$ cat config.mk
export PLATFORM = asap7
export DESIGN_NAME = dctq_rle_encoder
export DESIGN_NICKNAME = d
export VERILOG_FILES = /design/src/rtl/dctq_rle_encoder.sv
export SDC_FILE = /design/constraint.sdc
export NUM_CORES = 1
export LEC_CHECK = 0
export ABC_AREA = 1
export ABC_CLOCK_PERIOD_IN_PS = 889
export BUFFER_PORTS_ARGS = -buffer_cell BUFx2_ASAP7_75t_R
export CORE_MARGIN = 1
export CORE_UTILIZATION = 63
export CORNER = TC
export CTS_BUF_LIST = BUFx4_ASAP7_75t_R
export CTS_CLUSTER_SIZE = 40
export DETAILED_ROUTE_END_ITERATION = 7
export GPL_ROUTABILITY_DRIVEN = 0
export GPL_TIMING_DRIVEN = 0
export PLACE_DENSITY = 0.8
export SYNTH_ARGS = -nofsm -noshare
export SYNTH_HDL_FRONTEND = slang
export SYNTH_SLANG_ARGS = --single-unit
$ cat constraint.sdc
# times in ps, capacitances in fF
create_clock -name clk -period 889 [get_ports clk]
set_input_delay 0 -clock clk [delete_from_list [all_inputs] [get_ports clk]]
set_output_delay 0 -clock clk [all_outputs]
set_load 1 [all_outputs]
$ cat src/rtl/dctq_rle_encoder.sv
// Ping-pong 8x8 coefficient buffer, zigzag rescan and (run, level) token emitter.
// Optional feature macro: DCTQ_RLE_ZRL_EN limits runs to 15 by inserting (15,0) ZRL tokens.
module dctq_rle_encoder #(
    parameter int COEF_W = 9,
    parameter int RUN_W  = 6
) (
    input  logic              clk,
    input  logic              reset,
    input  logic              dctq_valid,
    input  logic [COEF_W-1:0] dctq1,
    input  logic [5:0]        addr,
    output logic              hold,
    output logic              rle_valid,
    input  logic              rle_ready,
    output logic [RUN_W-1:0]  rle_run,
    output logic [COEF_W-1:0] rle_level,
    output logic              rle_last,
    output logic              overflow
);

    // Token stream: a token is transferred on any rising edge where rle_valid && rle_ready;
    // while rle_valid && !rle_ready the token fields are held and the scan does not advance.

    typedef enum logic [2:0] {
        S_IDLE,
        S_SCAN,
`ifdef DCTQ_RLE_ZRL_EN
        S_ZRL,
`endif
        S_EOB,
        S_DONE
    } state_t;

    localparam logic [5:0] ZZ [64] = '{
        6'd0,  6'd1,  6'd8,  6'd16, 6'd9,  6'd2,  6'd3,  6'd10,
        6'd17, 6'd24, 6'd32, 6'd25, 6'd18, 6'd11, 6'd4,  6'd5,
        6'd12, 6'd19, 6'd26, 6'd33, 6'd40, 6'd48, 6'd41, 6'd34,
        6'd27, 6'd20, 6'd13, 6'd6,  6'd7,  6'd14, 6'd21, 6'd28,
        6'd35, 6'd42, 6'd49, 6'd56, 6'd57, 6'd50, 6'd43, 6'd36,
        6'd29, 6'd22, 6'd15, 6'd23, 6'd30, 6'd37, 6'd44, 6'd51,
        6'd58, 6'd59, 6'd52, 6'd45, 6'd38, 6'd31, 6'd39, 6'd46,
        6'd53, 6'd60, 6'd61, 6'd54, 6'd47, 6'd55, 6'd62, 6'd63
    };

    logic [COEF_W-1:0] mem [0:127];
    logic [1:0]        full;
    logic              wr_bank;
    logic              rd_bank;
    logic [5:0]        k;
    logic [RUN_W-1:0]  run;
    state_t            state;
    logic              wr_en;
    logic              can_load;
    logic [COEF_W-1:0] coef;

    assign hold     = full[wr_bank];
    assign wr_en    = dctq_valid && !hold;
    assign can_load = !rle_valid || rle_ready;
    assign coef     = mem[{rd_bank, ZZ[k]}];

    // Buffer contents need no reset: a bank is only read after its full flag is set.
    always_ff @(posedge clk) begin
        if (wr_en) begin
            mem[{wr_bank, addr}] <= dctq1;
        end
    end

    // Full flags are shared by writer (set) and reader (clear); they never target the same bank.
    always_ff @(posedge clk) begin
        if (reset) begin
            full     <= 2'b00;
            wr_bank  <= 1'b0;
            overflow <= 1'b0;
        end else begin
            if (state == S_DONE) begin
                full[rd_bank] <= 1'b0;
            end
            if (wr_en && addr == 6'd63) begin
                full[wr_bank] <= 1'b1;
                wr_bank       <= ~wr_bank;
            end
            if (dctq_valid && hold) begin
                overflow <= 1'b1;
            end
        end
    end

    always_ff @(posedge clk) begin
        if (reset) begin
            state     <= S_IDLE;
            rd_bank   <= 1'b0;
            k         <= 6'd0;
            run       <= '0;
            rle_valid <= 1'b0;
            rle_run   <= '0;
            rle_level <= '0;
            rle_last  <= 1'b0;
        end else begin
            if (rle_valid && rle_ready) begin
                rle_valid <= 1'b0;
            end
            case (state)
                S_IDLE: begin
                    if (full[rd_bank]) begin
                        state <= S_SCAN;
                        k     <= 6'd0;
                        run   <= '0;
                    end
                end
                S_SCAN: begin
                    if (can_load) begin
                        if (k == 6'd0) begin
                            rle_valid <= 1'b1;
                            rle_run   <= '0;
                            rle_level <= coef;
                            rle_last  <= 1'b0;
                            k         <= k + 6'd1;
                        end
`ifdef DCTQ_RLE_ZRL_EN
                        else if (coef != '0 && run >= RUN_W'(16)) begin
                            state <= S_ZRL;
                        end
`endif
                        else if (coef != '0) begin
                            rle_valid <= 1'b1;
                            rle_run   <= run;
                            rle_level <= coef;
                            rle_last  <= (k == 6'd63);
                            run       <= '0;
                            if (k == 6'd63) begin
                                state <= S_DONE;
                            end else begin
                                k <= k + 6'd1;
                            end
                        end else if (k == 6'd63) begin
                            state <= S_EOB;
                        end else begin
                            run <= run + RUN_W'(1);
                            k   <= k + 6'd1;
                        end
                    end
                end
`ifdef DCTQ_RLE_ZRL_EN
                // k stays on the pending nonzero; SCAN re-reads it once run drops below 16.
                S_ZRL: begin
                    if (can_load) begin
                        rle_valid <= 1'b1;
                        rle_run   <= RUN_W'(15);
                        rle_level <= '0;
                        rle_last  <= 1'b0;
                        run       <= run - RUN_W'(16);
                        if (run < RUN_W'(32)) begin
                            state <= S_SCAN;
                        end
                    end
                end
`endif
                S_EOB: begin
                    if (can_load) begin
                        rle_valid <= 1'b1;
                        rle_run   <= '0;
                        rle_level <= '0;
                        rle_last  <= 1'b1;
                        state     <= S_DONE;
                    end
                end
                S_DONE: begin
                    rd_bank <= ~rd_bank;
                    if (full[~rd_bank]) begin
                        state <= S_SCAN;
                        k     <= 6'd0;
                        run   <= '0;
                    end else begin
                        state <= S_IDLE;
                    end
                end
                default: state <= S_IDLE;
            endcase
        end
    end

endmodule

$ cat asap7_excerpts/config.mk
# From asap7/config.mk (excerpt)
# The design's config.mk overrides what is set with ?=.
export DONT_USE_CELLS          = *x1p*_ASAP7* *xp*_ASAP7*
export DONT_USE_CELLS          += SDF* ICG*
export PLACE_DENSITY ?= 0.60
export MIN_ROUTING_LAYER       ?= M2
export MIN_CLK_ROUTING_LAYER   ?= M4
export MAX_ROUTING_LAYER       ?= M7
$ cat asap7_excerpts/tech.lef
# From asap7/lef/asap7_tech_1x_201209.lef (excerpt)
LAYER M2
  TYPE ROUTING ;
  DIRECTION HORIZONTAL ;
  WIDTH 0.018 ;
  PITCH 0.045 0.036 ;
END M2
LAYER M3
  TYPE ROUTING ;
  DIRECTION VERTICAL ;
  PITCH 0.036 ;
  WIDTH 0.018 ;
END M3
LAYER M4
  TYPE ROUTING ;
  DIRECTION HORIZONTAL ;
  PITCH 0.048 ;
  WIDTH 0.024 ;
END M4
LAYER M5
  TYPE ROUTING ;
  DIRECTION VERTICAL ;
  PITCH 0.048 ;
  WIDTH 0.024 ;
END M5
LAYER M6
  TYPE ROUTING ;
  DIRECTION HORIZONTAL ;
  PITCH 0.064 ;
  WIDTH 0.032 ;
END M6
LAYER M7
  TYPE ROUTING ;
  DIRECTION VERTICAL ;
  PITCH 0.064 ;
  WIDTH 0.032 ;
  TYPE ROUTING ;
  DIRECTION VERTICAL ;
END M7
# From asap7/lef/asap7sc7p5t_28_R_1x_220121a.lef (excerpt)
SITE asap7sc7p5t
  CLASS CORE ;
  SIZE 0.054 BY 0.270 ;
END asap7sc7p5t
$ cat asap7_excerpts/setRC.tcl
# From asap7/setRC.tcl (excerpt)
# Resistance in kohm and capacitance in fF, per um of wire. Final timing uses extracted values instead.
set_layer_rc -layer M2 -resistance 4.62311E-02 -capacitance 1.84542E-01
set_layer_rc -layer M3 -resistance 3.63251E-02 -capacitance 1.53955E-01
set_layer_rc -layer M4 -resistance 2.03083E-02 -capacitance 1.89434E-01
set_layer_rc -layer M5 -resistance 1.93005E-02 -capacitance 1.71593E-01
set_layer_rc -layer M6 -resistance 1.18619E-02 -capacitance 1.76146E-01
set_layer_rc -layer M7 -resistance 1.25311E-02 -capacitance 1.47030E-01
set_wire_rc -signal -resistance 3.23151E-02 -capacitance 1.73323E-01
set_wire_rc -clock -resistance 5.13971E-02 -capacitance 1.44549E-01
$ cat asap7_excerpts/cells.lib
/* Parts of the Liberty data used for synthesis and timing (excerpt, values as in the source). It
   holds, for a selection of cell families, the type with the most total area after synthesis of the
   first run. It also covers part of the worst setup path after synthesis of the first run. Delay
   tables are given for some arcs of that path, cut to the rows and columns near its slews and
   loads. Units and nominal conditions, the same in each file, are given once. Other cells,
   attributes and tables are omitted. */
/* asap7/lib/NLDM/asap7sc7p5t_AO_RVT_TT_nldm_211120.lib.gz */
library (asap7sc7p5t_AO_RVT_TT_nldm_211120) {
  delay_model : table_lookup;
  capacitive_load_unit (1,ff);
  leakage_power_unit : "1pW";
  time_unit : "1ps";
  voltage_unit : "1V";
  input_threshold_pct_fall : 50;
  input_threshold_pct_rise : 50;
  nom_temperature : 25;
  nom_voltage : 0.7;
  output_threshold_pct_fall : 50;
  output_threshold_pct_rise : 50;
  slew_lower_threshold_pct_fall : 10;
  slew_lower_threshold_pct_rise : 10;
  slew_upper_threshold_pct_fall : 90;
  slew_upper_threshold_pct_rise : 90;
  operating_conditions (PVT_0P7V_25C) {
    process : 1;
    temperature : 25;
    voltage : 0.7;
  }
  lu_table_template (delay_template_7x7_x1) {
    variable_1 : input_net_transition;
    variable_2 : total_output_net_capacitance;
  }
  cell (AOI21x1_ASAP7_75t_R) {
    area : 0.11664;
    leakage_power () {
      value : 126.959;
    }
    pin (Y) {
      direction : output;
      function : "(!A1 * !B) + (!A2 * !B)";
      timing () {
        related_pin : "A1";
        timing_sense : negative_unate;
        timing_type : combinational;
        cell_rise (delay_template_7x7_x1) {
          index_1 ("10, 20, 40");
          index_2 ("0.36, 0.72, 1.44, 2.88");
          values ( \
            "9.4793, 11.0027, 13.9756, 19.7324", \
            "11.3523, 13.1862, 16.4899, 22.2574", \
            "14.0244, 16.2676, 20.1967, 27.066" \
          );
        }
      }
    }
    pin (A1) {
      direction : input;
      capacitance : 1.11252;
      rise_capacitance : 1.09883;
      fall_capacitance : 1.11252;
    }
    pin (A2) {
      direction : input;
      capacitance : 0.963289;
      rise_capacitance : 0.963289;
      fall_capacitance : 0.962465;
    }
    pin (B) {
      direction : input;
      capacitance : 1.13437;
      rise_capacitance : 1.13437;
      fall_capacitance : 1.1324;
    }
  }
}
/* asap7/lib/NLDM/asap7sc7p5t_OA_RVT_TT_nldm_211120.lib.gz */
library (asap7sc7p5t_OA_RVT_TT_nldm_211120) {
  lu_table_template (delay_template_7x7_x1) {
    variable_1 : input_net_transition;
    variable_2 : total_output_net_capacitance;
  }
  cell (OAI21x1_ASAP7_75t_R) {
    area : 0.11664;
    pin (Y) {
      direction : output;
      function : "(!A1 * !A2) + (!B)";
      timing () {
        related_pin : "A2";
        timing_sense : negative_unate;
        timing_type : combinational;
        cell_fall (delay_template_7x7_x1) {
          index_1 ("10, 20, 40");
          index_2 ("0.72, 1.44");
          values ( \
            "9.15038, 11.2579", \
            "11.1191, 13.4981", \
            "14.0621, 16.9359" \
          );
        }
      }
    }
    pin (A1) {
      direction : input;
      capacitance : 1.1124;
      rise_capacitance : 1.1124;
      fall_capacitance : 1.09705;
    }
    pin (A2) {
      direction : input;
      capacitance : 0.952497;
      rise_capacitance : 0.952497;
      fall_capacitance : 0.952422;
    }
    pin (B) {
      direction : input;
      capacitance : 1.25069;
      rise_capacitance : 1.24855;
      fall_capacitance : 1.25069;
    }
  }
}
/* asap7/lib/NLDM/asap7sc7p5t_SEQ_RVT_TT_nldm_220123.lib */
library (asap7sc7p5t_SEQ_RVT_TT_nldm_220123) {
  cell (DFFHQNx1_ASAP7_75t_R) {
    area : 0.2916;
    leakage_power () {
      value : 229.737;
    }
    pin (QN) {
      direction : output;
      function : "IQN";
    }
    pin (CLK) {
      direction : input;
      capacitance : 0.474736;
      rise_capacitance : 0.474467;
      fall_capacitance : 0.474736;
    }
    pin (D) {
      direction : input;
      capacitance : 0.558822;
      rise_capacitance : 0.558822;
      fall_capacitance : 0.555706;
    }
    ff (IQN,IQNN) {
      clocked_on : "CLK";
      next_state : "!D";
    }
  }
}
/* asap7/lib/NLDM/asap7sc7p5t_SIMPLE_RVT_TT_nldm_211120.lib.gz */
library (asap7sc7p5t_SIMPLE_RVT_TT_nldm_211120) {
  lu_table_template (delay_template_7x7_x1) {
    variable_1 : input_net_transition;
    variable_2 : total_output_net_capacitance;
  }
  cell (AND3x1_ASAP7_75t_R) {
    area : 0.08748;
    leakage_power () {
      value : 100.76;
    }
    pin (Y) {
      direction : output;
      function : "(A * B * C)";
    }
    pin (A) {
      direction : input;
      capacitance : 0.589755;
      rise_capacitance : 0.589102;
      fall_capacitance : 0.589755;
    }
    pin (B) {
      direction : input;
      capacitance : 0.553015;
      rise_capacitance : 0.553015;
      fall_capacitance : 0.541101;
    }
    pin (C) {
      direction : input;
      capacitance : 0.55229;
      rise_capacitance : 0.55229;
      fall_capacitance : 0.539277;
    }
  }
  cell (NAND2x1_ASAP7_75t_R) {
    area : 0.08748;
    leakage_power () {
      value : 91.2355;
    }
    pin (Y) {
      direction : output;
      function : "(!A) + (!B)";
      timing () {
        related_pin : "A";
        timing_sense : negative_unate;
        timing_type : combinational;
        cell_rise (delay_template_7x7_x1) {
          index_1 ("5, 10, 20, 40");
          index_2 ("1.44, 2.88, 5.76");
          values ( \
            "13.3413, 19.1228, 30.5845", \
            "15.154, 20.9162, 32.3863", \
            "18.7545, 24.5881, 36.0576", \
            "25.3203, 32.1452, 43.7216" \
          );
        }
      }
    }
    pin (A) {
      direction : input;
      capacitance : 0.990183;
      rise_capacitance : 0.990183;
      fall_capacitance : 0.953971;
    }
    pin (B) {
      direction : input;
      capacitance : 0.990331;
      rise_capacitance : 0.988843;
      fall_capacitance : 0.990331;
    }
  }
  cell (NOR2x1_ASAP7_75t_R) {
    area : 0.08748;
    pin (Y) {
      direction : output;
      function : "(!A * !B)";
      timing () {
        related_pin : "B";
        timing_sense : negative_unate;
        timing_type : combinational;
        cell_rise (delay_template_7x7_x1) {
          index_1 ("10, 20, 40");
          index_2 ("2.88, 5.76, 11.52");
          values ( \
            "18.3724, 29.6078, 52.0548", \
            "21.623, 32.8967, 55.2697", \
            "27.8606, 39.4473, 61.8779" \
          );
        }
      }
    }
    pin (A) {
      direction : input;
      capacitance : 1.00136;
      rise_capacitance : 0.963743;
      fall_capacitance : 1.00136;
    }
    pin (B) {
      direction : input;
      capacitance : 1.01718;
      rise_capacitance : 1.01718;
      fall_capacitance : 1.01471;
    }
  }
}
Cells and area after synthesis of the first run, for the excerpt's cell types.
Cells by type: DFFHQNx1 (number 1188, area of all instances 346.421 um^2); NAND2x1 (number 1400, area of all instances 122.472 um^2); AND3x1 (number 820, area of all instances 71.734 um^2); AOI21x1 (number 574, area of all instances 66.951 um^2); OAI21x1 (number 557, area of all instances 64.968 um^2); NOR2x1 (number 91, area of all instances 7.961 um^2); types not in the excerpt (27) (number 2890, area of all instances 237.392 um^2); all cells (number 7520, area of all instances 917.898 um^2).

Cell delays on the worst setup path before layout of the first run. OpenSTA, ideal clock, no wires.

Path kind: reg2reg. Launch clock arrival: 0.0 ps.

Arc by arc: DFFHQNx1 (pins CLK -> QN, transitions rise -> fall, input transition 0.0 ps, load 2.40 fF, cell delay 54.5 ps, arrival at the output 54.5 ps); INVx1 (pins A -> Y, transitions fall -> rise, input transition 31.7 ps, load 8.39 fF, cell delay 47.1 ps, arrival at the output 101.6 ps); NOR2x1 (pins A -> Y, transitions rise -> fall, input transition 76.9 ps, load 1.73 fF, cell delay 30.5 ps, arrival at the output 132.1 ps); INVx1 (pins A -> Y, transitions fall -> rise, input transition 31.7 ps, load 1.11 fF, cell delay 16.4 ps, arrival at the output 148.5 ps); OAI21x1 (pins A1 -> Y, transitions rise -> fall, input transition 18.5 ps, load 1.01 fF, cell delay 11.2 ps, arrival at the output 159.8 ps); NOR2x1 (pins B -> Y, transitions fall -> rise, input transition 23.9 ps, load 4.72 fF, cell delay 30.1 ps, arrival at the output 189.9 ps); NOR2x2 (pins B -> Y, transitions rise -> fall, input transition 46.2 ps, load 3.09 fF, cell delay 21.2 ps, arrival at the output 211.1 ps); BUFx6f (pins A -> Y, transitions fall -> fall, input transition 22.1 ps, load 6.11 fF, cell delay 24.4 ps, arrival at the output 235.5 ps); BUFx6f (pins A -> Y, transitions fall -> fall, input transition 11.9 ps, load 11.16 fF, cell delay 24.1 ps, arrival at the output 259.6 ps); BUFx2 (pins A -> Y, transitions fall -> fall, input transition 17.3 ps, load 9.05 fF, cell delay 36.7 ps, arrival at the output 296.3 ps); AOI211x1 (pins A2 -> Y, transitions fall -> rise, input transition 34.4 ps, load 0.95 fF, cell delay 20.0 ps, arrival at the output 316.2 ps); OAI21x1 (pins A2 -> Y, transitions rise -> fall, input transition 28.6 ps, load 1.11 fF, cell delay 13.8 ps, arrival at the output 330.0 ps); AOI21x1 (pins A1 -> Y, transitions fall -> rise, input transition 22.6 ps, load 0.95 fF, cell delay 14.7 ps, arrival at the output 344.7 ps); OAI21x1 (pins A2 -> Y, transitions rise -> fall, input transition 18.7 ps, load 1.11 fF, cell delay 12.1 ps, arrival at the output 356.8 ps); AOI21x1 (pins A1 -> Y, transitions fall -> rise, input transition 22.6 ps, load 0.95 fF, cell delay 14.7 ps, arrival at the output 371.5 ps); OAI21x1 (pins A2 -> Y, transitions rise -> fall, input transition 24.0 ps, load 0.95 fF, cell delay 12.5 ps, arrival at the output 384.0 ps); NAND2x1 (pins A -> Y, transitions fall -> rise, input transition 20.4 ps, load 1.49 fF, cell delay 19.1 ps, arrival at the output 403.1 ps); NOR2x1 (pins A -> Y, transitions rise -> fall, input transition 21.8 ps, load 0.95 fF, cell delay 15.0 ps, arrival at the output 418.1 ps); NAND2x1 (pins A -> Y, transitions fall -> rise, input transition 14.9 ps, load 4.32 fF, cell delay 28.4 ps, arrival at the output 446.6 ps); NOR2x2 (pins A -> Y, transitions rise -> fall, input transition 44.9 ps, load 6.65 fF, cell delay 30.7 ps, arrival at the output 477.3 ps); AOI21x1 (pins A2 -> Y, transitions fall -> rise, input transition 34.8 ps, load 6.94 fF, cell delay 42.5 ps, arrival at the output 519.8 ps); BUFx4f (pins A -> Y, transitions rise -> rise, input transition 71.9 ps, load 9.89 fF, cell delay 40.0 ps, arrival at the output 559.8 ps); NAND2x1 (pins B -> Y, transitions rise -> fall, input transition 27.0 ps, load 0.96 fF, cell delay 12.3 ps, arrival at the output 572.0 ps); AOI21x1 (pins A2 -> Y, transitions fall -> rise, input transition 14.1 ps, load 0.56 fF, cell delay 12.0 ps, arrival at the output 584.0 ps).

Data arrival time: 584.0 ps. Required time: 867.5 ps. Setup slack: 283.5 ps.

==> results.md, run 1 <==
- Yosys warns: 1
- Initial drt markers: ~2,400
- Vias in the first global route: 64,700
- Total CTS buffers: around 200
- Tcrit/Tclk final: a little over nine tenths
- Placement Setup Slack: approximately 94 ps
- Post-CTS sizing: 0
- FFs w/ async S/R, synth: 0%
- Clock share of power: a little over a quarter
- Total die area: 1610 um^2
- First-pass GRT wire length: 49,400 um
- Die width: ~40 um
- Synthesized Nets: about 7,500
- Cells after synthesis: about 7,500
- HPWL Detailed: about 26,000 um
- ANT nets after route: 0
- Util after Layout: 67.1%
- Vias per inst: between 9 and 10
- Register area share after synthesis: about 38%
- Routed length per instance: about 4.5 um
- Hold crit path type: primary input to flop
- CP arrival: between 900 and 1000 ps
- Top post-synthesis cells by area: DFFHQNx1 (38%), NAND2x1 (13%), AND3x1 (7.8%)
- Layout area overhead: 6.07%
- Cell taking the most area after synthesis: DFFHQNx1
- Hold Slack: about 9.6 ps
- Sequential share of power: between 30% and 40%
- CP endpoint kind: flop
- Setup WS post-layout: 55.9 ps
- #FFs+latches synth: ~1,200
- LEAKAGE: 950 nW
- Min Tclk post-route: between 800 and 900 ps
- Nets@finish: around 7,900
- Switching share of power: 39.0%
- Unique cell type count in the Yosys netlist: 33
- Critical-path maximum fanout: 10
- CTS tree: done
- Max_slew headroom: between 50% and 60%
- Startpoint Class: flop
- Vias: between 80,000 and 90,000
- Drt drc: 0
- Max Cap Violations: 0
- Cell Area, Synth: 918 um^2
- Crit path required time: 1019 ps
- Final Hold Fails: 0
- Final slew viol count: 0
- Max Clk Rate: ~1200 MHz
- Fin Setup TNS: 0 ps
- Internal: between 2 and 3 mW
- CTS root buf: BUFx4
- Final setup fails: 0
- Grt ovf: 0
- Fillers: just under 8,000
- Gr usage total: between 20% and 30%
- H-tree levels: 4
- Final Non-Filler Cells: 8,377
- CTS Buffer Depth: 3
- Clk sinks: between 1,000 and 1,500
- Port buffer count: 25
- Placed cell count: a little under 8,000
- ANT cells: 0
- Most used DFF post-synth: DFFHQNx1
- Status: completed
- Synth top area share: 37.7%
- Initial Util: between 60 and 70%
- Most frequent cells in the layout: NAND2x1 (1,400), DFFHQNx1 (1,188), AND3x1 (820), AO21x1 (743), BUFx2 (726)
- Clock-pin slew on the worst setup and hold paths: between 15 and 20 ps
- TritonRoute pass-1 iters: 6
- Syn_area_per_cell: 0.122 um^2
- Row cnt: approximately 140
- Die Y: 40.2 um
- RSZ-0062 raised after global routing: no
- Maximum vdd drop: about 2800 uV
- Clock Skew: between 10 and 15 ps
- Final wirelength: between 30,000 and 40,000 um
- Logic gate share of total power: around a third
- Power Dens Cells: approximately 4800 nW/um^2
- Clock Latency Late Sink: 149 ps
- Most common cell after layout, fill and taps aside: NAND2x1
- Top-Level Pins: 38
- Share of layout cells above drive strength 1: between 20% and 30%
- CP Class: flop to flop
- Core area: approximately 1500 um^2
- Slew @ Worst Pin: ~150 ps
- Maximum number of pins on one net before global-route repair: 17
- NetSw: 1.81 mW
[power groups by stage]
stage	logic (mW)	clock network, mW	registers (mW)
final	1.58	1.23	1.84
after global placement	1.46	0	1.89
after CTS	1.49	1.19	1.84
after floorplan	1.06	0	1.88
after detailed placement	1.47	0	1.89
after global routing	1.54	1.26	1.84
[per-layer routing]
layer	share of wire [%]	wire length, um	global-route usage, %	vias up
M4	23	8860	19.2	2392
M5	8.7	3320	13.8	308
M3	42	16100	49.8	10800
M6	0.96	366	0.751	21
M2	24	9230	51.8	41600
M1	-	-	-	25600
M7	0.22	82	0.480	-
[flip-flops by register name (all words and copies together), names as in the netlist]
name / cells
run: 6
wr_bank: 1
mem: 1152
rle_level: 9
rd_bank: 1
state: 2
k: 6
overflow: 1
rle_valid: 1
rle_last: 1
full: 2
rle_run: 6
[cells in the mapped netlist, drive strengths merged, types with 3 or more instances]
| cell | count |
|---|---|
| XOR2 | 7 |
| OAI21 | 557 |
| DFFHQN | 1188 |
| NOR3 | 4 |
| AO21 | 743 |
| INV | 670 |
| AND2 | 24 |
| AND3 | 820 |
| NOR2 | 94 |
| NAND2 | 1403 |
| AOI21 | 574 |
| AND5 | 6 |
| OR3 | 16 |
| BUF | 707 |
| AOI211 | 77 |
| AND4 | 3 |
| NAND3 | 48 |
| OA21 | 571 |
[worst max-delay path: stages, from the launching register on]
cell and delay (ps):
DFFHQNx1 63, INVx1 55, NOR2x1 31, OA21x2 26
AOI21x1 14, OAI21x1 16, NAND2x1 33, INVx2 29
BUFx2 58, BUFx2 74, AOI21x1 31, OAI21x1 18
AOI21x1 22, OAI21x1 22, AOI21x1 32, OAI21x1 25
NAND2x1 29, NOR2x1 18, NAND3x1 34, NOR2x2 36
AOI21x1 48, BUFx4f 43, NAND2x1 15, AOI21x1 13
[final timing paths]
| kind | cells after the start | endpoint | startpoint | slack [ps] |
|---|---|---|---|---|
| max | 23 | rle_level[3]$_SDFFE_PP0P_ | k[4]$_SDFFE_PP0P_ | 56 |
| min | 10 | overflow$_SDFFE_PP0P_ | dctq_valid | 10 |
| min reg2reg | 3 | rle_level[8]$_SDFFE_PP0P_ | rle_level[8]$_SDFFE_PP0P_ | 63 |
| max reg2reg | 23 | rle_level[3]$_SDFFE_PP0P_ | k[4]$_SDFFE_PP0P_ | 56 |
[final cells by class]
type,instances,area (um^2),area share [%]
Buffer,707,55.4,5.69
Clock buffer,299,30.5,3.13
Clock inverter,43,3.06,0.314
Inverter,670,29.4,3.02
Multi-Input combinational cell,4955,487,50.0
Sequential cell,1188,346,35.6
Tap cell,353,10.3,1.06
Timing Repair Buffer,162,11.8,1.21
[per-stage QoR]
stage               cell area (um^2)  power [mW]
floorplan                        918        2.94
CTS                              974        4.52
detailed placement               930        3.36
global placement                 930        3.35
finish                           974        4.65
global route                     974        4.64
[cell families after synthesis]
family,share of synthesized area [%]
DFF,37.7
buffers and inverters,9.24
AOI/OAI and AO/OA,29.3
and+or+nand+nor,23.6
xor gates and xnor gates,0.140
[timing repair]
item	CTS	global route
hold buffers	136	1
setup buffers	0	0
endpoints found under the hold margin	1188	6
Power figures use the tool's default switching activity.
==> inputs of run 2 (changes only) <==
CORE_UTILIZATION = 55   (was 63)
PLACE_DENSITY = 0.71   (was 0.8)
==> results.md, run 2 (synthesis gave the netlist of run 1 again) <==
- Clock share of power: 26.8% (was 26.5%)
- Routed length per instance: 4.73 um (was 4.54 um)
- M3 routed WL: 17,300 um (was 16,100 um)
- CP endpoint kind: flop (unchanged)
- Largest register FFs: 1,152 (unchanged)
- M4 wire length: 8290 um (was 8860 um)
- Critical Path Max Stage Delay: 73 ps (was 74 ps)
- Tcrit/Tclk final: 93.2% (was 93.7%)
- Initial Util: 55.1% (was 63.2%)
- ANT cells: 0 (unchanged)
- Hold Slack: 13.1 ps (was 9.64 ps)
- Critical-path maximum fanout: 10 (unchanged)
- Layout area overhead: 6.18% (was 6.07%)
- FF-to-FF Start: k[4]$_SDFFE_PP0P_ (unchanged)
- Crit path required time: 1018 ps (was 1019 ps)
- Share of layout cells above drive strength 1: 22.8% (about the same)
- Row cnt: 151 (was 141)
- Top-Level Pins: 38 (unchanged)
- FF-to-FF setup slack: 60 ps (was 56 ps)
- Vias: 80,400 (was 80,700)
- Nets@finish: 7,911 (was 7,906)
- Largest regs: mem: 1152 flops, rle_level: 9 flops (unchanged)
- CP Class: flop to flop (unchanged)
- Max Cap Violations: 0 (unchanged)
- DRT M2 WL: 10,300 um (was 9230 um)
- Most common cell after layout, fill and taps aside: NAND2x1 (unchanged)
- Worst Setup EP: rle_level[3]$_SDFFE_PP0P_ (unchanged)
- Final wirelength: 39,700 um (was 38,000 um)
- CTS root buf: BUFx4 (unchanged)
- Die Y: 42.9 um (was 40.2 um)
- Final setup fails: 0 (unchanged)
- Internal: 2.85 mW (was 2.83 mW)
- Hold crit path type: primary input to flop (unchanged)
- Fin Setup TNS: 0 ps (unchanged)
- Core area: 1660 um^2 (was 1450 um^2)
- Clock Latency Late Sink: 155 ps (was 149 ps)
- Largest Register: mem (unchanged)
- Grt ovf: 0 (unchanged)
- Clock-pin slew on the worst setup and hold paths: 20 ps (about the same)
- Vias in the first global route: 64,700 (about the same)
- Startpoint Class: flop (unchanged)
- TritonRoute pass-1 iters: 7 (was 6)
- CP Launch Point: k[4]$_SDFFE_PP0P_ (unchanged)
- ANT nets after route: 0 (unchanged)
- HPWL Detailed: 27,000 um (was 25,800 um)
- Most frequent cells in the layout: NAND2x1 (1,400), DFFHQNx1 (1,188), AND3x1 (820), AO21x1 (743), BUFx2 (727) (was NAND2x1 (1,400), DFFHQNx1 (1,188), AND3x1 (820), AO21x1 (743), BUFx2 (726))
- Initial drt markers: 1,717 (was 2,428)
- Maximum vdd drop: 3640 uV (was 2800 uV)
- H-tree levels: 4 (unchanged)
- Port buffer count: 25 (unchanged)
- Total CTS buffers: 207 (was 203)
- End of the worst register-to-register path: rle_level[3]$_SDFFE_PP0P_ (unchanged)
- Clock Skew: 18.6 ps (was 11.9 ps)
- Vias per inst: 9.56 (was 9.63)
- Power Dens Cells: 4800 nW/um^2 (was 4770 nW/um^2)
- Final slew viol count: 0 (unchanged)
- Drt drc: 0 (unchanged)
- Max_slew headroom: 52.5% (was 53.2%)
- Sequential share of power: 39.2% (was 39.5%)
- Max Clk Rate: 1210 MHz (was 1200 MHz)
- Max stage delay cell, worst path: BUFx2 (unchanged)
- CTS tree: done (unchanged)
- WP depth: 22 (was 23)
- Largest delay share family, worst path: buffers and inverters (was compound AO/OA/AOI/OAI gates)
- Worst r2r path cells: 22 (was 23)
- Die width: 42.9 um (was 40.2 um)
- CTS Buffer Depth: 3 (unchanged)
- Clk sinks: 1,188 (unchanged)
- Maximum number of pins on one net before global-route repair: 17 (unchanged)
- Pwr Total: 4.68 mW (was 4.65 mW)
- Slew @ Worst Pin: 152 ps (was 150 ps)
- Gr usage total: 24.9% (was 27.2%)
- Critical path, cell by cell: INVx1 -> NOR2x1 -> INVx1 -> OAI21x1 -> NOR2x1 -> BUFx2 -> BUFx2 -> OAI21x1 -> AOI21x1 -> OAI21x1 -> AOI21x1 -> OAI21x1 -> AOI21x1 -> OAI21x1 -> NAND2x1 -> NOR2x1 -> NAND3x1 -> NOR2x2 -> AOI21x1 -> BUFx4f -> NAND2x1 -> AOI21x1 (was INVx1 -> NOR2x1 -> OA21x2 -> AOI21x1 -> OAI21x1 -> NAND2x1 -> INVx2 -> BUFx2 -> BUFx2 -> AOI21x1 -> OAI21x1 -> AOI21x1 -> OAI21x1 -> AOI21x1 -> OAI21x1 -> NAND2x1 -> NOR2x1 -> NAND3x1 -> NOR2x2 -> AOI21x1 -> BUFx4f -> NAND2x1 -> AOI21x1)
- Final Hold Fails: 0 (unchanged)
- RSZ-0062 raised after global routing: no (unchanged)
- CP bufs+invs: 5 (unchanged)
- LEAKAGE: 951 nW (was 950 nW)
- Total die area: 1840 um^2 (was 1610 um^2)
- First-pass GRT wire length: 51,000 um (was 49,400 um)
- Min Tclk post-route: 829 ps (was 833 ps)
- Util after Layout: 58.6% (was 67.1%)
- Max Used Layer: M7 (unchanged)
- NetSw: 1.83 mW (was 1.81 mW)
- Switching share of power: 39.1% (was 39.0%)
- CP arrival: 958 ps (was 963 ps)
- Status: completed (unchanged)
- Logic gate share of total power: 34.0% (was 33.9%)
## run 2: cell count changes in the layout (fill, tap and decap cells not counted), sizes merged
cell	before	now
BUF	1168	1177
INV	712	703
CKINVDC	1	0
## run 2: what timing repair did
action,4_1_cts,5_1_grt
hold buffers,136,2
endpoints found under the hold margin,1188,10
setup buffers,0,0
gates resized for setup,0,0
## run 2: final cells by class
cell class	instances	area, um^2
fillers	9155	690
multi-input cells	4955	487
flip-flops and latches	1188	346
plain buffers	707	55.4
clock buffers	307	31.3
inverters	670	29.4
repair buffers	163	11.9
well taps	378	11.0
clock inverters	33	2.45
## run 2: routing by layer
| layer | GRT usage [%] | up-vias |
|---|---|---|
| M1 | - | 25600 |
| M5 | 13.6 | 202 |
| M3 | 46.5 | 9695 |
| M2 | 46.7 | 42700 |
| M6 | 0.190 | 14 |
| M7 | 0 | - |
| M4 | 16.9 | 2185 |
## run 2: worst min path at each step
stage	start	depth (start not counted)	endpoint	slack (ps)
2_1_floorplan	rle_ready	2	rle_valid$_SDFF_PP0_	19
3_3_place_gp	reset	2	full[1]$_SDFF_PP0_	33
3_5_place_dp	reset	2	rle_valid$_SDFF_PP0_	33
4_1_cts	dctq1[1]	6	mem[13][1]$_DFFE_PP_	0.2
5_1_grt	dctq1[8]	7	mem[10][8]$_DFFE_PP_	5
6_report	dctq1[6]	8	mem[59][6]$_DFFE_PP_	13
## run 2: power by group through the flow
stage	logic [mW]	registers, mW	clock network (mW)
finish	1.59	1.84	1.25
global route	1.57	1.84	1.28
CTS	1.51	1.84	1.22
detailed placement	1.50	1.89	0
global placement	1.49	1.89	0
floorplan	1.06	1.88	0
## run 2: stage by stage
stage	cell area [um^2]	setup WS, ps	cells
after global placement	931	92.6	7923
after detailed placement	931	90.5	7923
after floorplan	918	284	7520
after global routing	975	50.8	8401
final	975	60.2	8401
after CTS	974	85.2	8399
## run 2: worst reg2reg max path, stage delays in order (launching register included)
cell      delay, ps
DFFHQNx1         63
INVx1            57
NOR2x1           36
INVx1            18
OAI21x1          12
NOR2x1           60
BUFx2            75
BUFx2            76
OAI21x1          39
AOI21x1          19
OAI21x1          15
AOI21x1          23
OAI21x1          30
AOI21x1          24
OAI21x1          18
NAND2x1          32
NOR2x1           21
NAND3x1          37
NOR2x2           36
AOI21x1          50
BUFx4f           44
NAND2x1          15
AOI21x1          14
==> inputs of run 3 (changes only) <==
ABC_AREA = 0   (was 1)
CAP_MARGIN = 20   (was not set)
==> results.md, run 3 <==
- Status: completed (unchanged)
- Max_slew headroom: 52.1% (was 52.5%)
- FFs w/ async S/R, synth: 0% (unchanged)
- Clock Skew: 14.6 ps (was 18.6 ps)
- Final setup fails: 0 (unchanged)
- DRT M2 WL: 9240 um (was 10,300 um)
- Maximum number of pins on one net before global-route repair: 17 (unchanged)
- FF-to-FF Start: k[0]$_SDFFE_PP0P_ (was k[4]$_SDFFE_PP0P_)
- Min Tclk post-route: 863 ps (was 829 ps)
- HPWL Detailed: 22,500 um (was 27,000 um)
- ANT cells: 0 (unchanged)
- Simple-gate share of the synthesized area: 27.7% (was 23.6%)
- Most used DFF post-synth: DFFHQNx1 (unchanged)
- LEAKAGE: 894 nW (was 951 nW)
- Largest delay share family, worst path: buffers and inverters (unchanged)
- Layout area overhead: 6.34% (was 6.18%)
- Post-synthesis xor/xnor area fraction: 0.0782% (was 0.140%)
- Grt ovf: 0 (unchanged)
- Max stage delay cell, worst path: DFFHQNx1 (was BUFx2)
- M3 routed WL: 14,700 um (was 17,300 um)
- Initial Util: 55.5% (was 55.1%)
- Clock Latency Late Sink: 147 ps (was 155 ps)
- End of the worst register-to-register path: rle_run[4]$_SDFFE_PP0P_ (was rle_level[3]$_SDFFE_PP0P_)
- CTS Buffer Depth: 3 (unchanged)
- Maximum vdd drop: 1500 uV (was 3640 uV)
- Tcrit/Tclk final: 97.1% (was 93.2%)
- Worst Hold Path Cells: 9 (was 8)
- Die width: 40.6 um (was 42.9 um)
- Vias per inst: 9.51 (was 9.56)
- Critical-path maximum fanout: 10 (unchanged)
- Routed length per instance: 4.64 um (was 4.73 um)
- Synth top cells by count: DFFHQNx1 (1,188), AO21x1 (939), NOR2x1 (764) (was NAND2x1 (1,400), DFFHQNx1 (1,188), AND3x1 (820))
- #FFs+latches synth: 1,188 (unchanged)
- Max Cap Violations: 0 (unchanged)
- Final wirelength: 33,500 um (was 39,700 um)
- Unique cell type count in the Yosys netlist: 40 (was 33)
- Core area: 1480 um^2 (was 1660 um^2)
- Vias in the first global route: 54,200 (was 64,700)
- Cell Area, Synth: 820 um^2 (was 918 um^2)
- Nets@finish: 6,767 (was 7,911)
- Most frequent cell after synthesis: DFFHQNx1 (was NAND2x1)
- Crit path required time: 1015 ps (was 1018 ps)
- Cell taking the most area after synthesis: DFFHQNx1 (unchanged)
- Clock-pin slew on the worst setup and hold paths: 18 ps (was 20 ps)
- Startpoint Class: flop (unchanged)
- Worst r2r path cells: 18 (was 22)
- Die Y: 40.6 um (was 42.9 um)
- Post-synthesis compound-gate area fraction: 24.2% (was 29.3%)
- Most common cell after layout, fill and taps aside: DFFHQNx1 (was NAND2x1)
- H-tree levels: 4 (unchanged)
- Syn_area_per_cell: 0.128 um^2 (was 0.122 um^2)
- Final slew viol count: 0 (unchanged)
- CP Launch Point: k[0]$_SDFFE_PP0P_ (was k[4]$_SDFFE_PP0P_)
- Synth top area share: 42.2% (was 37.7%)
- M4 wire length: 7090 um (was 8290 um)
- Util after Layout: 59.0% (was 58.6%)
- Total setup buffers inserted after CTS: 0 (unchanged)
- Adder and majority gate portion of the synthesized area: 0% (unchanged)
- Clk sinks: 1,188 (unchanged)
- Power Dens Cells: 4200 nW/um^2 (was 4800 nW/um^2)
- Hold crit path type: primary input to flop (unchanged)
- Synthesized Nets: 6,425 (was 7,539)
- Initial drt markers: 2,000 (was 1,717)
- Top post-synthesis cells by area: DFFHQNx1 (42%), AO21x1 (10%), NOR2x1 (8.1%) (was DFFHQNx1 (38%), NAND2x1 (13%), AND3x1 (7.8%))
- Most used cell, CP: BUFx2
- Top-Level Pins: 38 (unchanged)
- FF-to-FF setup slack: 26 ps (was 60 ps)
- Critical Path Max Stage Delay: 80 ps (was 73 ps)
- Yosys warns: 1 (unchanged)
- Vias: 68,600 (was 80,400)
- Total die area: 1650 um^2 (was 1840 um^2)
- Critical path, cell by cell: INVx2 -> BUFx3 -> NOR2x1 -> OAI21x1 -> AND4x2 -> BUFx2 -> BUFx2 -> BUFx2 -> AO21x1 -> OA211x2 -> AO221x1 -> AO33x2 -> NOR2x1 -> OR5x1 -> OA21x2 -> BUFx6f -> OR3x1 -> OAI21x1 (was INVx1 -> NOR2x1 -> INVx1 -> OAI21x1 -> NOR2x1 -> BUFx2 -> BUFx2 -> OAI21x1 -> AOI21x1 -> OAI21x1 -> AOI21x1 -> OAI21x1 -> AOI21x1 -> OAI21x1 -> NAND2x1 -> NOR2x1 -> NAND3x1 -> NOR2x2 -> AOI21x1 -> BUFx4f -> NAND2x1 -> AOI21x1)
- Row cnt: 142 (was 151)
- Most frequent cells in the layout: DFFHQNx1 (1,188), AO21x1 (939), NOR2x1 (764), AND2x2 (685), BUFx2 (681) (was NAND2x1 (1,400), DFFHQNx1 (1,188), AND3x1 (820), AO21x1 (743), BUFx2 (727))
- Register area share after synthesis: 42.2% (was 37.7%)
- Hold EP: overflow$_SDFFE_PP0P_ (was mem[59][6]$_DFFE_PP_)
- WP depth: 18 (was 22)
- Total CTS buffers: 203 (was 207)
- Drt drc: 0 (unchanged)
- CP Class: flop to flop (unchanged)
- Fin Setup TNS: 0 ps (unchanged)
- Gr usage total: 23.4% (was 24.9%)
- CP bufs+invs: 6 (was 5)
- TritonRoute pass-1 iters: 8 (was 7)
- Largest Register: mem (unchanged)
- CTS tree: done (unchanged)
- CTS root buf: BUFx4 (unchanged)
- Largest register FFs: 1,152 (unchanged)
- Main combinational cell family by area after synthesis: simple AND/OR/NAND/NOR gates (was compound AO/OA/AOI/OAI gates)
- ANT nets after route: 0 (unchanged)
- Slew @ Worst Pin: 153 ps (was 152 ps)
- Max Used Layer: M7 (unchanged)
- Max Clk Rate: 1160 MHz (was 1210 MHz)
- CP endpoint kind: flop (unchanged)
- Final Hold Fails: 0 (unchanged)
- CP arrival: 989 ps (was 958 ps)
- Share of layout cells above drive strength 1: 40.4% (was 22.8%)
- Hold path start: dctq_valid (was dctq1[6])
- Cells after synthesis: 6,406 (was 7,520)
- Port buffer count: 28 (was 25)
- First-pass GRT wire length: 43,100 um (was 51,000 um)
- RSZ-0062 raised after global routing: no (unchanged)
- Largest regs: mem: 1152 flops, rle_level: 9 flops (unchanged)
==> run 3: worst max-delay path by stage <==
stage | end | slack, ps
after floorplan | rle_run[0]$_SDFFE_PP0P_ | 276
final | rle_run[4]$_SDFFE_PP0P_ | 26
after global placement | rle_run[4]$_SDFFE_PP0P_ | 72
after CTS | rle_run[4]$_SDFFE_PP0P_ | 68
after global routing | rle_run[4]$_SDFFE_PP0P_ | 39
after detailed placement | rle_run[4]$_SDFFE_PP0P_ | 68
==> run 3: cells by family (layout without fill, tap and decap cells) <==
group	Yosys count	count (layout)
flops	1188	1188
simple gates	2581	2581
xor+xnor	4	4
buf+inv	655	1107
compound gates	1978	1978
==> run 3: through the flow <==
stage,setup WS (ps),instances,power (mW),hold WS (ps),cell area [um^2]
4_1_cts,68.3,7212,3.63,0.0526,872
2_1_floorplan,276,6406,2.41,17.5,820
5_1_grt,39.2,7214,3.71,0.201,872
3_5_place_dp,68.4,6790,2.50,41.3,833
6_report,26.0,7214,3.67,12.3,872
3_3_place_gp,72.1,6790,2.50,40.1,833
==> run 3: worst register-to-register path, stage by stage (launching register included) <==
cell and delay, ps:
DFFHQNx1 80, INVx2 34, BUFx3 35, NOR2x1 23
OAI21x1 65, AND4x2 74, BUFx2 36, BUFx2 61
BUFx2 80, AO21x1 54, OA211x2 31, AO221x1 34
AO33x2 37, NOR2x1 28, OR5x1 66, OA21x2 38
BUFx6f 25, OR3x1 36, OAI21x1 10
==> run 3: layer usage <==
| metal | vias up | global-route usage, % |
|---|---|---|
| M7 | - | 0.267 |
| M6 | 10 | 0.0596 |
| M5 | 131 | 9.80 |
| M4 | 1459 | 14.5 |
| M3 | 7888 | 43.9 |
| M2 | 36800 | 47.5 |
| M1 | 22300 | - |
==> run 3: timing repair <==
action                     CTS  global route
gates resized for setup      0             0
hold buffers               107             2
hold endpoints to repair  1188             2
==> run 3: layout make-up <==
type | instances | area [um^2]
Sequential cell | 1188 | 346
Clock inverter | 17 | 1.18
Fill cell | 7949 | 606
Clock buffer | 298 | 30.4
Buffer | 595 | 45.3
Multi-Input combinational cell | 4563 | 426
Timing Repair Buffer | 137 | 9.99
Inverter | 60 | 2.71
Tap cell | 356 | 10.4
==> run 3: report_power, final <==
group	switching [mW]	internal, mW	total (mW)
clock	0.596	0.597	1.19
combinational	0.232	0.308	0.541
sequential	0.108	1.82	1.93
